File: src/rtl/tinygpu_pkg.sv
// tinygpu_pkg: command byte layout shared by cmd_ingress and command_decoder.
package tinygpu_pkg;
  localparam int CMD_W      = 8;
  localparam int CMD_OP_MSB = 7;
  localparam int CMD_OP_LSB = 6;
  localparam int CMD_X_MSB  = 5;
  localparam int CMD_X_LSB  = 3;
  localparam int CMD_Y_MSB  = 2;
  localparam int CMD_Y_LSB  = 0;
  typedef logic [CMD_W-1:0] cmd_byte_t;
  function automatic logic odd_parity_ok(input cmd_byte_t d, input logic p);
    return ^{d, p};
  endfunction
endpackage

File: src/rtl/strobe_sync_edge.sv
// strobe_sync_edge: synchronizes an async strobe and emits a one-cycle registered rising-edge pulse.
// The chain and edge flop reset to 1 so a strobe held high through reset is not seen as an edge.
module strobe_sync_edge #(
  parameter int SYNC_STAGES = 2
) (
  input  logic clk,
  input  logic rst_n,
  input  logic async_in,
  output logic pulse
);
  logic [SYNC_STAGES-1:0] sync_q, sync_d;
  logic prev_q, prev_d, pulse_q, pulse_d;
  // shift the strobe through the synchronizer and detect the rising edge on its output
  always_comb begin
    sync_d  = {sync_q[SYNC_STAGES-2:0], async_in};
    prev_d  = sync_q[SYNC_STAGES-1];
    pulse_d = sync_q[SYNC_STAGES-1] & ~prev_q;
  end
  // synchronizer and edge flops reset high; the pulse register resets low
  always_ff @(posedge clk or negedge rst_n) begin
    if (!rst_n) begin
      sync_q  <= '1;
      prev_q  <= 1'b1;
      pulse_q <= 1'b0;
    end else begin
      sync_q  <= sync_d;
      prev_q  <= prev_d;
      pulse_q <= pulse_d;
    end
  end
  assign pulse = pulse_q;
endmodule

File: src/rtl/cmd_ingress.sv
// cmd_ingress: captures host command bytes on an async strobe into a FWFT FIFO with valid/ready output.
// Optional odd-parity check on each byte when CMD_INGRESS_PARITY_EN is defined.
module cmd_ingress
  import tinygpu_pkg::*;
#(
  parameter int DEPTH       = 4,
  parameter int SYNC_STAGES = 2
) (
  input  logic                     clk,
  input  logic                     rst_n,
  input  logic [7:0]               pin_data,
  input  logic                     pin_strobe,
  input  logic                     pin_parity,
  input  logic                     clear,
  output logic [7:0]               cmd_data,
  output logic                     cmd_valid,
  input  logic                     cmd_ready,
  output logic [$clog2(DEPTH):0]   fifo_level,
  output logic                     overflow,
  output logic                     parity_err
);
  localparam int AW = $clog2(DEPTH);
  localparam int LW = AW + 1;
  logic push_req, parity_ok, full, pop, push;
  cmd_byte_t mem_q [DEPTH];
  cmd_byte_t mem_d [DEPTH];
  logic [AW-1:0] rd_ptr_q, rd_ptr_d, wr_ptr_q, wr_ptr_d;
  logic [LW-1:0] level_q, level_d;
  logic ovf_q, ovf_d, perr_q, perr_d;

  strobe_sync_edge #(.SYNC_STAGES(SYNC_STAGES)) u_sync (
    .clk      (clk),
    .rst_n    (rst_n),
    .async_in (pin_strobe),
    .pulse    (push_req)
  );

`ifdef CMD_INGRESS_PARITY_EN
  assign parity_ok = odd_parity_ok(pin_data, pin_parity);
`else
  logic unused_parity;
  assign unused_parity = pin_parity;
  assign parity_ok     = 1'b1;
`endif

  assign full      = level_q == LW'(DEPTH);
  assign cmd_valid = level_q != '0;
  assign cmd_data  = cmd_valid ? mem_q[rd_ptr_q] : '0;

  // handshake, pointer/level update and sticky flags; clear overrides any push or pop
  always_comb begin
    pop      = cmd_valid & cmd_ready;
    push     = push_req & parity_ok & (~full | pop);
    rd_ptr_d = clear ? '0 : rd_ptr_q + AW'(pop);
    wr_ptr_d = clear ? '0 : wr_ptr_q + AW'(push);
    level_d  = clear ? '0 : level_q + LW'(push) - LW'(pop);
    ovf_d    = ~clear & (ovf_q | (push_req & parity_ok & full & ~pop));
    perr_d   = ~clear & (perr_q | (push_req & ~parity_ok));
    mem_d    = mem_q;
    if (push & ~clear) mem_d[wr_ptr_q] = pin_data;
  end

  // storage is not reset; entries are only observable once written
  always_ff @(posedge clk) begin
    mem_q <= mem_d;
  end

  // control state with asynchronous reset
  always_ff @(posedge clk or negedge rst_n) begin
    if (!rst_n) begin
      rd_ptr_q <= '0;
      wr_ptr_q <= '0;
      level_q  <= '0;
      ovf_q    <= 1'b0;
      perr_q   <= 1'b0;
    end else begin
      rd_ptr_q <= rd_ptr_d;
      wr_ptr_q <= wr_ptr_d;
      level_q  <= level_d;
      ovf_q    <= ovf_d;
      perr_q   <= perr_d;
    end
  end

  assign fifo_level = level_q;
  assign overflow   = ovf_q;
  assign parity_err = perr_q;
endmodule

File: config.mk
export PLATFORM = asap7
export DESIGN_NAME = cmd_ingress
export DESIGN_NICKNAME = d
export VERILOG_FILES = /design/src/rtl/tinygpu_pkg.sv /design/src/rtl/strobe_sync_edge.sv /design/src/rtl/cmd_ingress.sv
export SDC_FILE = /design/constraint.sdc
export NUM_CORES = 1
export LEC_CHECK = 0
export BUFFER_PORTS_ARGS = -buffer_cell BUFx2_ASAP7_75t_R
export CAP_MARGIN = 40
export CORE_UTILIZATION = 30
export CORNER = TC
export DETAILED_ROUTE_END_ITERATION = 7
export GPL_TIMING_DRIVEN = 1
export SLEW_MARGIN = 20
export SYNTH_ARGS = -nofsm -noshare
export SYNTH_HDL_FRONTEND = slang
export SYNTH_SLANG_ARGS = --single-unit
File: constraint.sdc
# times in ps, capacitances in fF
create_clock -name clk -period 650 [get_ports clk]
set_input_delay 65 -clock clk [delete_from_list [all_inputs] [get_ports clk]]
set_output_delay 65 -clock clk [all_outputs]
set_load 5 [all_outputs]
==> impl_metrics.json, run 1 <==
{
  "clk_pin_slew_ps": 42,
  "timing.fmax_ghz": 2.693,
  "min_period_ps": 371.4,
  "cts_resized": 0,
  "drc": 0,
  "p_leak_nw": 28.27,
  "seqPwrFrac_pct": 41.6,
  "synth_common_cells": "INVx1 (46), DFFHQNx1 (32), NAND2x1 (26)",
  "peakVddDrop_v": 0.001597,
  "power_frac_comb_pct": 44.2,
  "dr_total_vias": 2130,
  "finalCritPeriodShare_pct": 57.14,
  "yosys_most_used_dff": "DFFHQNx1",
  "initial_utilization_pct": 30.72,
  "internal_power_mw": 0.1751,
  "grt_max_degree": 34,
  "clk_latency_ps": 57,
  "rsz0062_at_grt": "false",
  "syn_to_final_growth_pct": 11.96,
  "pwr-share-clk_pct": 14.2,
  "min_path_type": "in -> reg",
  "vias_per_cell": 5.852,
  "fin_cells": 364,
  "numCtsBuffers": 5,
  "synth_area_per_cell_sq_um": 0.1291,
  "yosysTopAreaCell": "DFFHQNx1",
  "drt_iter0_drc": 43,
  "h-tree-depth": 2,
  "dp_cells": 354,
  "pre_cts_ws_ps": 341.7,
  "critPathKind": "reg -> out",
  "cts.sinks": 45,
  "synth.most_common_cell": "INVx1",
  "rows": 38,
  "coreArea_sq_um": 106.4,
  "whs_ps": 17.11,
  "netlist_top_cells_area": "DFFHQNx1 (29%), DFFASRHQNx1 (15%), OA21x2 (7.2%)",
  "ys_seq_elements": 45,
  "antenna_cells": 0,
  "ys_warn_count": 1,
  "clockRootBuffer": "BUFx2",
  "synth_top_area_share_pct": 28.56,
  "wl_per_cell_um": 1.596,
  "cp.required_ps": 585,
  "status": "finished clean",
  "arrival_ps": 306,
  "maxCapViolCount": 0,
  "grt_pass1_wl_um": 936,
  "fp.dieW_um": 12.44,
  "overflow": 0,
  "tritoncts": "done",
  "track_usage_pct": 4.785,
  "first_pass_iters": 4,
  "cp-end-kind": "output pin",
  "die_area_sq_um": 154.7,
  "yosysSeqAreaShare_pct": 43.64,
  "switchingPower_mw": 0.1065,
  "cp_max_fo": 10,
  "final.setup.worst_slack_ps": 278.6,
  "power_switching_share_pct": 37.82,
  "first_global_vias": 2027,
  "clock_skew_ps": 6.102,
  "ys_types": 30,
  "final_nets": 302,
  "hold_viol": 0,
  "syn_area_sq_um": 32.67,
  "slew_violations": 0,
  "start_kind": "register",
  "io_pins": 28,
  "p_per_area_nw_per_um2": 7701,
  "relSlewSlack_pct": 52.82,
  "dp_hpwl_um": 405.1,
  "route.antenna.remaining_nets": 0,
  "clockBufferDepth": 2,
  "drive_gt1_share_pct": 34.38,
  "tns_ps": 0,
  "gp_congestion": 0.5112,
  "die_h_um": 12.44,
  "port_buffers": 26,
  "wirelength_um": 581,
  "tightestPinTransition_ps": 151.0,
  "syn_inst": 253,
  "postSynth.asyncResetShare_pct": 28.89,
  "setup_viol": 0
}
## path summary, 6_finish.rpt
| path | startpoint | endpoint | cells after the start | slack (ps) |
|---|---|---|---|---|
| max | rd_ptr_q[0] | cmd_data[4] | 4 | 279 |
| min | pin_strobe | u_sync.sync_q[0] | 2 | 17 |
| max reg2reg | fifo_level[1] | fifo_level[2] | 6 | 342 |
| min reg2reg | u_sync.sync_q[0] | u_sync.sync_q[1] | 1 | 46 |
| max in group asynchronous | rst_n | u_sync.prev_q | 2 | 590 |
| min in group asynchronous | rst_n | fifo_level[0] | 2 | 19 |
## stage by stage
| step | power [mW] | instance area, sq um | utilization (%) |
|---|---|---|---|
| 2_1_floorplan | 0.2269 | 33.20 | - |
| 3_3_place_gp | 0.2449 | 35.78 | 33.63 |
| 3_5_place_dp | 0.2458 | 35.78 | 33.63 |
| 4_1_cts | 0.2838 | 36.51 | 34.32 |
| 5_1_grt | 0.2922 | 36.58 | 34.39 |
| 6_report | 0.2817 | 36.58 | 34.39 |
## cell families after synthesis
kind of cell	Yosys count	synth area share, %
AO/OA/AOI/OAI	69	21.51
buffers and inverters	60	11.11
AND/OR/NAND/NOR	73	21.02
adder cells (fa/ha/maj)	1	0.6247
flip-flops	45	43.64
other	1	0.1339
XOR/XNOR	4	1.963
## cells in the final DEF, fill, tap and decap left out
cell	n
NAND2x1	26
NOR3x1	1
NAND2x2	3
XNOR2x2	4
AOI21x1	1
INVx3	1
OR4x1	2
BUFx3	1
AND2x4	1
FAx1	1
OA21x2	23
TIEHIx1	13
OA211x2	18
OR3x1	1
NOR2x1	5
AND4x1	1
AO21x2	5
OAI21x1	1
INVx5	1
NAND3x1	1
AND4x2	1
INVx1	46
BUFx2	33
AO21x1	21
DFFHQNx1	32
AND5x1	1
AND3x1	23
OR2x2	1
AND2x2	6
BUFx4f	1
DFFASRHQNx1	13
## layout make-up
class                   count  area [sq um]
inverters                  46         2.012
repair buffers             29         2.129
fillers                   525         69.79
clock inverters             2        0.1750
multi-input cells         147         14.74
clock buffers               6        0.4811
flip-flops and latches     45         14.26
tie cells                  13        0.5686
well taps                  76         2.216
## routing by layer
layer / track usage (%) / vias up / wire [um] / part of all wire [%]
M1: - / 874 / - / -
M4: 1.342 / 27 / 44 / 7.6
M3: 9.650 / 112 / 280 / 48
M6: 0 / 0 / 0 / 0
M2: 10.41 / 1117 / 229 / 39
M7: 0 / - / 0 / 0
M5: 1.987 / 0 / 27 / 4.6
## critical path, cell delays in order (launching register included)
cell         delay, ps
DFFASRHQNx1         90
INVx1               49
OA211x2             57
OA21x2              26
BUFx2               28
## flip-flops by register name, summed over array words and instances (netlist names)
register and count:
fifo_level 3, mem_q 32, overflow 1, parity_err 1
rd_ptr_q 2, u_sync.prev_q 1, u_sync.pulse 1, u_sync.sync_q 2
wr_ptr_q 2
## power by group through the flow
| stage | combinational, mW | sequential, mW | clock, mW |
|---|---|---|---|
| final | 0.124 | 0.117 | 0.0401 |
| after global placement | 0.124 | 0.121 | 0 |
| after floorplan | 0.110 | 0.117 | 0 |
| after CTS | 0.126 | 0.117 | 0.0409 |
| after global routing | 0.130 | 0.119 | 0.0436 |
| after detailed placement | 0.125 | 0.121 | 0 |
## timing repair
| action | CTS | global route |
|---|---|---|
| hold buffers | 1 | 1 |
| setup buffers | 0 | 0 |
| setup endpoints to repair | 0 | 0 |
| hold endpoints to repair | 1 | 4 |
(Power assumes the default switching activity.)
==> inputs of run 2 (changes only) <==
- clock period: 650 -> 298 ps (I/O delays scaled with it)
==> run 2 against run 1 <==
Cell count increased by 6.3%. Combinational power increased by 150%. Clock skew increased by 0.42 ps. Power increased by 140%. Routed wire length increased by 1.5%. Sequential power increased by 110%. Worst hold slack got worse by 9.6 ps. Core utilization increased by 2.2 points. Sequential cell count unchanged. Count of clock-buffer cells in the layout increased by 2. Register-to-register slack got worse by 300 ps.
==> impl_metrics.json, run 2 (same netlist as run 1, synthesis figures left out) <==
{
  "clock_skew_ps": 6.524,
  "wl_per_cell_um": 1.525,
  "port_buffers": 26,
  "rsz0062_at_grt": "false",
  "hold_viol": 0,
  "relSlewSlack_pct": 73.03,
  "final_nets": 325,
  "m4WireLength_um": 40,
  "wirelength_um": 590,
  "coreArea_sq_um": 106.4,
  "vias_per_cell": 5.749,
  "largest_reg_flops": 32,
  "rows": 38,
  "tritoncts": "done",
  "tightestPinTransition_ps": 86.29,
  "numCtsBuffers": 5,
  "grt_max_degree": 34,
  "initial_utilization_pct": 30.72,
  "cp.required_ps": 268,
  "p_leak_nw": 31.89,
  "maxCapViolCount": 0,
  "arrival_ps": 261,
  "clockRootBuffer": "BUFx2",
  "gp_congestion": 0.5200,
  "syn_to_final_growth_pct": 19.23,
  "die_h_um": 12.44,
  "regMostFlops": "mem_q",
  "peakVddDrop_v": 0.004254,
  "dp_cells": 360,
  "setup_viol": 0,
  "topRoutingLayerUsed": "M5",
  "finalCritPeriodShare_pct": 97.70,
  "fin_cells": 387,
  "h-tree-depth": 2,
  "dr_total_vias": 2225,
  "cp-end-kind": "output pin",
  "first_pass_iters": 3,
  "overflow": 0,
  "die_area_sq_um": 154.7,
  "fp.dieW_um": 12.44,
  "tns_ps": 0,
  "antenna_cells": 0,
  "clockBufferDepth": 2,
  "start_kind": "register",
  "min_period_ps": 291.1,
  "fillers": 547,
  "critPathKind": "reg -> out",
  "first_global_vias": 2065,
  "clk_pin_slew_ps": 42,
  "m3_length_um": 290,
  "drt_iter0_drc": 48,
  "status": "finished clean",
  "cp_max_fo": 33,
  "grt_pass1_wl_um": 942,
  "min_path_type": "in -> reg",
  "timing.fmax_ghz": 3.435,
  "route.antenna.remaining_nets": 0,
  "io_pins": 28,
  "slew_violations": 0,
  "wl_m2_um": 234,
  "p_per_area_nw_per_um2": 17170,
  "drc": 0,
  "cts.sinks": 45,
  "layout_common_cells": "INVx1 (45), BUFx2 (45), DFFHQNx1 (32)",
  "drive_gt1_share_pct": 39.55,
  "dp_hpwl_um": 408.3,
  "clk_latency_ps": 56,
  "track_usage_pct": 4.835
}
==> run 2: cell count changes in the layout (fill, tap and decap cells not counted), sizes merged <==
| cell | previous run | this run |
|---|---|---|
| BUF | 35 | 60 |
| INV | 48 | 46 |
==> run 2: layer usage <==
metal | GRT usage (%) | vias to the layer above
M2 | 10.66 | 1199
M4 | 1.342 | 26
M6 | 0 | 0
M7 | 0 | -
M3 | 9.771 | 80
M1 | - | 920
M5 | 1.824 | 0
==> run 2: what timing repair did <==
action,in CTS,in global routing
gates cloned,0,0
gates resized for setup,0,5
setup buffers,1,3
hold buffers,15,0
endpoints found under the setup margin,8,8
endpoints found under the hold margin,29,0
==> run 2: path summary, 6_finish.rpt <==
check                                 startpoint               end  slack (ps)  cells past startpoint
worst max register to register     fifo_level[2]         mem_q[26]          39                      5
max in group asynchronous                  rst_n     u_sync.prev_q         240                      4
worst min-delay path                       clear     fifo_level[1]           8                      3
worst max-delay path                 rd_ptr_q[1]       cmd_data[5]           7                      5
min in group asynchronous                  rst_n     fifo_level[2]          15                      4
worst min register to register  u_sync.sync_q[0]  u_sync.sync_q[1]          45                      1
==> run 2: area by class of cell <==
class,instances,area [sq um],share of cell area [%]
Tap cell,76,2.216,5.689
Clock buffer,8,0.9914,2.545
Timing Repair Buffer,52,4.155,10.67
Tie cell,13,0.5686,1.460
Multi-Input combinational cell,147,14.74,37.84
Sequential cell,45,14.26,36.60
Inverter,46,2.027,5.202
==> run 2: through the flow <==
stage | util [%] | instance area, sq um | power [mW] | hold slack (ps) | setup WS [ps]
floorplan | - | 33.20 | 0.4948 | 3.132 | 48.38
global placement | 34.24 | 36.42 | 0.5451 | 35.49 | 49.51
global route | 36.62 | 38.96 | 0.6925 | 4.265 | 0.2749
CTS | 36.28 | 38.59 | 0.6651 | 6.496 | 1.579
finish | 36.62 | 38.96 | 0.6690 | 7.527 | 6.853
detailed placement | 34.24 | 36.42 | 0.5473 | 35.36 | 48.22
==> run 2: worst max-delay path: stages, from the launching register on <==
cell and delay (ps):
DFFASRHQNx1 65, BUFx10 34, NAND2x1 12, OA211x2 37
OA21x2 24, BUFx2 27
==> run 2: power breakdown <==
part	switching (mW)	internal, mW
clock network	0.0579	0.0597
registers	0.0242	0.223
logic	0.153	0.151
total	0.235	0.434
==> inputs of run 3 (changes only) <==
- CORE_MARGIN: default -> 1.5
==> run 3 against run 2 <==
Via count grew 1.5%. Fmax grew 0.98%. Worst hold slack worse by 1.1 ps. First-iteration DRC count increased by 46%. Clock power shrank 28%. Critical endpoint is now cmd_data[6]. Largest power group unchanged. Highest routed layer unchanged.
==> impl_metrics.json, run 3 (same netlist as run 1, synthesis figures left out) <==
{
  "first_pass_iters": 2,
  "fin_util_pct": 36.19,
  "cp_slowest_stage_delay_ps": 65,
  "clockBufferDepth": 2,
  "clockRootBuffer": "BUFx2",
  "relSlewSlack_pct": 72.19,
  "cp.required_ps": 268,
  "h-tree-depth": 2,
  "timing.fmax_ghz": 3.468,
  "clk_pin_slew_ps": 46,
  "path_buf_inv": 2,
  "fp.dieW_um": 13.44,
  "r2r-start": "fifo_level[0]",
  "numCtsBuffers": 5,
  "cts.sinks": 45,
  "tritoncts": "done",
  "grt_pass1_wl_um": 997,
  "path_cells": "BUFx10 -> NAND2x1 -> OA211x2 -> OA21x2 -> BUFx3",
  "rows": 38,
  "min_period_ps": 288.3,
  "die_area_sq_um": 180.5,
  "gp_congestion": 0.5077,
  "clk_latency_ps": 57,
  "p_leak_nw": 31.64,
  "cp_max_fo": 33,
  "coreArea_sq_um": 106.9,
  "route.antenna.remaining_nets": 0,
  "vias_per_cell": 5.850,
  "rsz0062_at_grt": "true",
  "start_kind": "register",
  "layout_common_cells": "INVx1 (45), BUFx2 (39), DFFHQNx1 (32)",
  "arrival_ps": 259,
  "cp-end-kind": "output pin",
  "port_buffers": 26,
  "tightestPinTransition_ps": 88.98,
  "min_path_type": "in -> reg",
  "wl_m2_um": 230,
  "first_global_vias": 2093,
  "antenna_cells": 0,
  "finalCritPeriodShare_pct": 96.76,
  "p_per_area_nw_per_um2": 16600,
  "largest_reg_flops": 32,
  "whs_ps": 6.401,
  "layout_commonest_cell": "INVx1",
  "hold_depth": 3,
  "track_usage_pct": 4.287,
  "drc": 0,
  "critPathKind": "reg -> out",
  "reg2reg_slack_ps": 34,
  "syn_to_final_growth_pct": 18.43,
  "r2r_cells": 6,
  "dp_hpwl_um": 412.5,
  "dr_total_vias": 2258,
  "cp_slowest_cell": "DFFASRHQNx1",
  "cp_top_family": "flip-flops",
  "r2r_end": "mem_q[29]",
  "topRoutingLayerUsed": "M5",
  "wl_per_cell_um": 1.614,
  "initial_utilization_pct": 30.56,
  "setup_viol": 0,
  "final_nets": 324,
  "io_pins": 28,
  "hold_viol": 0,
  "regMostFlops": "mem_q",
  "maxCapViolCount": 0,
  "peakVddDrop_v": 0.003324,
  "drive_gt1_share_pct": 39.35,
  "slew_violations": 0,
  "drt_iter0_drc": 70,
  "m3_length_um": 308,
  "hp-start": "pin_data[1]",
  "hold_end": "mem_q[1]",
  "status": "finished clean",
  "m4WireLength_um": 55,
  "overflow": 0,
  "die_h_um": 13.44,
  "grt_max_degree": 34,
  "clock_skew_ps": 4.998,
  "wirelength_um": 623
}
==> run 3: changes by cell type in the layout (fill, tap and decap cells not counted) <==
| cell | change |
|---|---|
| BUFx2 | -6 |
| BUFx3 | +2 |
| BUFx24 | -1 |
| BUFx4f | +1 |
| BUFx6f | +1 |
| INVx3 | +1 |
| INVx5 | +1 |
==> run 3: where the power goes <==
group / internal (mW) / leakage, nW / switching [mW]
Combinational: 0.157 / 21.7 / 0.153
Sequential: 0.223 / 9.27 / 0.0247
Clock: 0.0240 / 0.614 / 0.0614
Total: 0.404 / 31.6 / 0.239
==> run 3: per-stage QoR <==
stage | std cells | setup TNS, ps | cell area, sq um | power (mW) | setup slack (ps)
floorplan | 265 | 0 | 33.20 | 0.4948 | 48.38
global placement | 360 | 0 | 36.42 | 0.5463 | 47.34
detailed placement | 360 | 0 | 36.42 | 0.5472 | 47.00
CTS | 384 | 0 | 38.23 | 0.6342 | 0.05004
global route | 386 | -8.342 | 38.70 | 0.6684 | -2.537
finish | 386 | 0 | 38.70 | 0.6424 | 9.665
==> run 3: repair_timing <==
| item | CTS | global route |
|---|---|---|
| hold endpoints to repair | 35 | 0 |
| setup buffers | 1 | 2 |
| endpoints found under the setup margin | 8 | 8 |
| gates resized for setup | 1 | 14 |
| hold buffers | 15 | 0 |
==> run 3: layer usage <==
metal | track usage (%) | vias up
M2 | 9.075 | 1183
M5 | 1.941 | 0
M1 | - | 918
M3 | 8.476 | 128
M7 | 0 | -
M6 | 0 | 0
M4 | 1.450 | 29
==> run 3: layout make-up <==
cell class	count	area [sq um]
Sequential cell	45	14.26
Clock inverter	2	0.1750
Inverter	46	2.027
Tie cell	13	0.5686
Timing Repair Buffer	51	4.272
Multi-Input combinational cell	147	14.74
Clock buffer	6	0.4374
Tap cell	76	2.216
Fill cell	538	68.23
==> run 3: worst max-delay path by stage <==
stage	startpoint	endpoint	depth (start not counted)
after detailed placement	fifo_level[0]	mem_q[11]	5
after CTS	rd_ptr_q[1]	cmd_data[4]	5
final	rd_ptr_q[1]	cmd_data[6]	5
after global placement	fifo_level[0]	mem_q[15]	5
after global routing	rd_ptr_q[1]	cmd_data[6]	5
after floorplan	fifo_level[1]	fifo_level[2]	7
==> run 3: worst reg2reg max path, stage delays in order, from the launching register on <==
cell         delay (ps)
DFFASRHQNx1          83
BUFx3                31
NAND2x1              15
OA211x2              53
BUFx6f               32
AND3x1               25
AO21x1               17
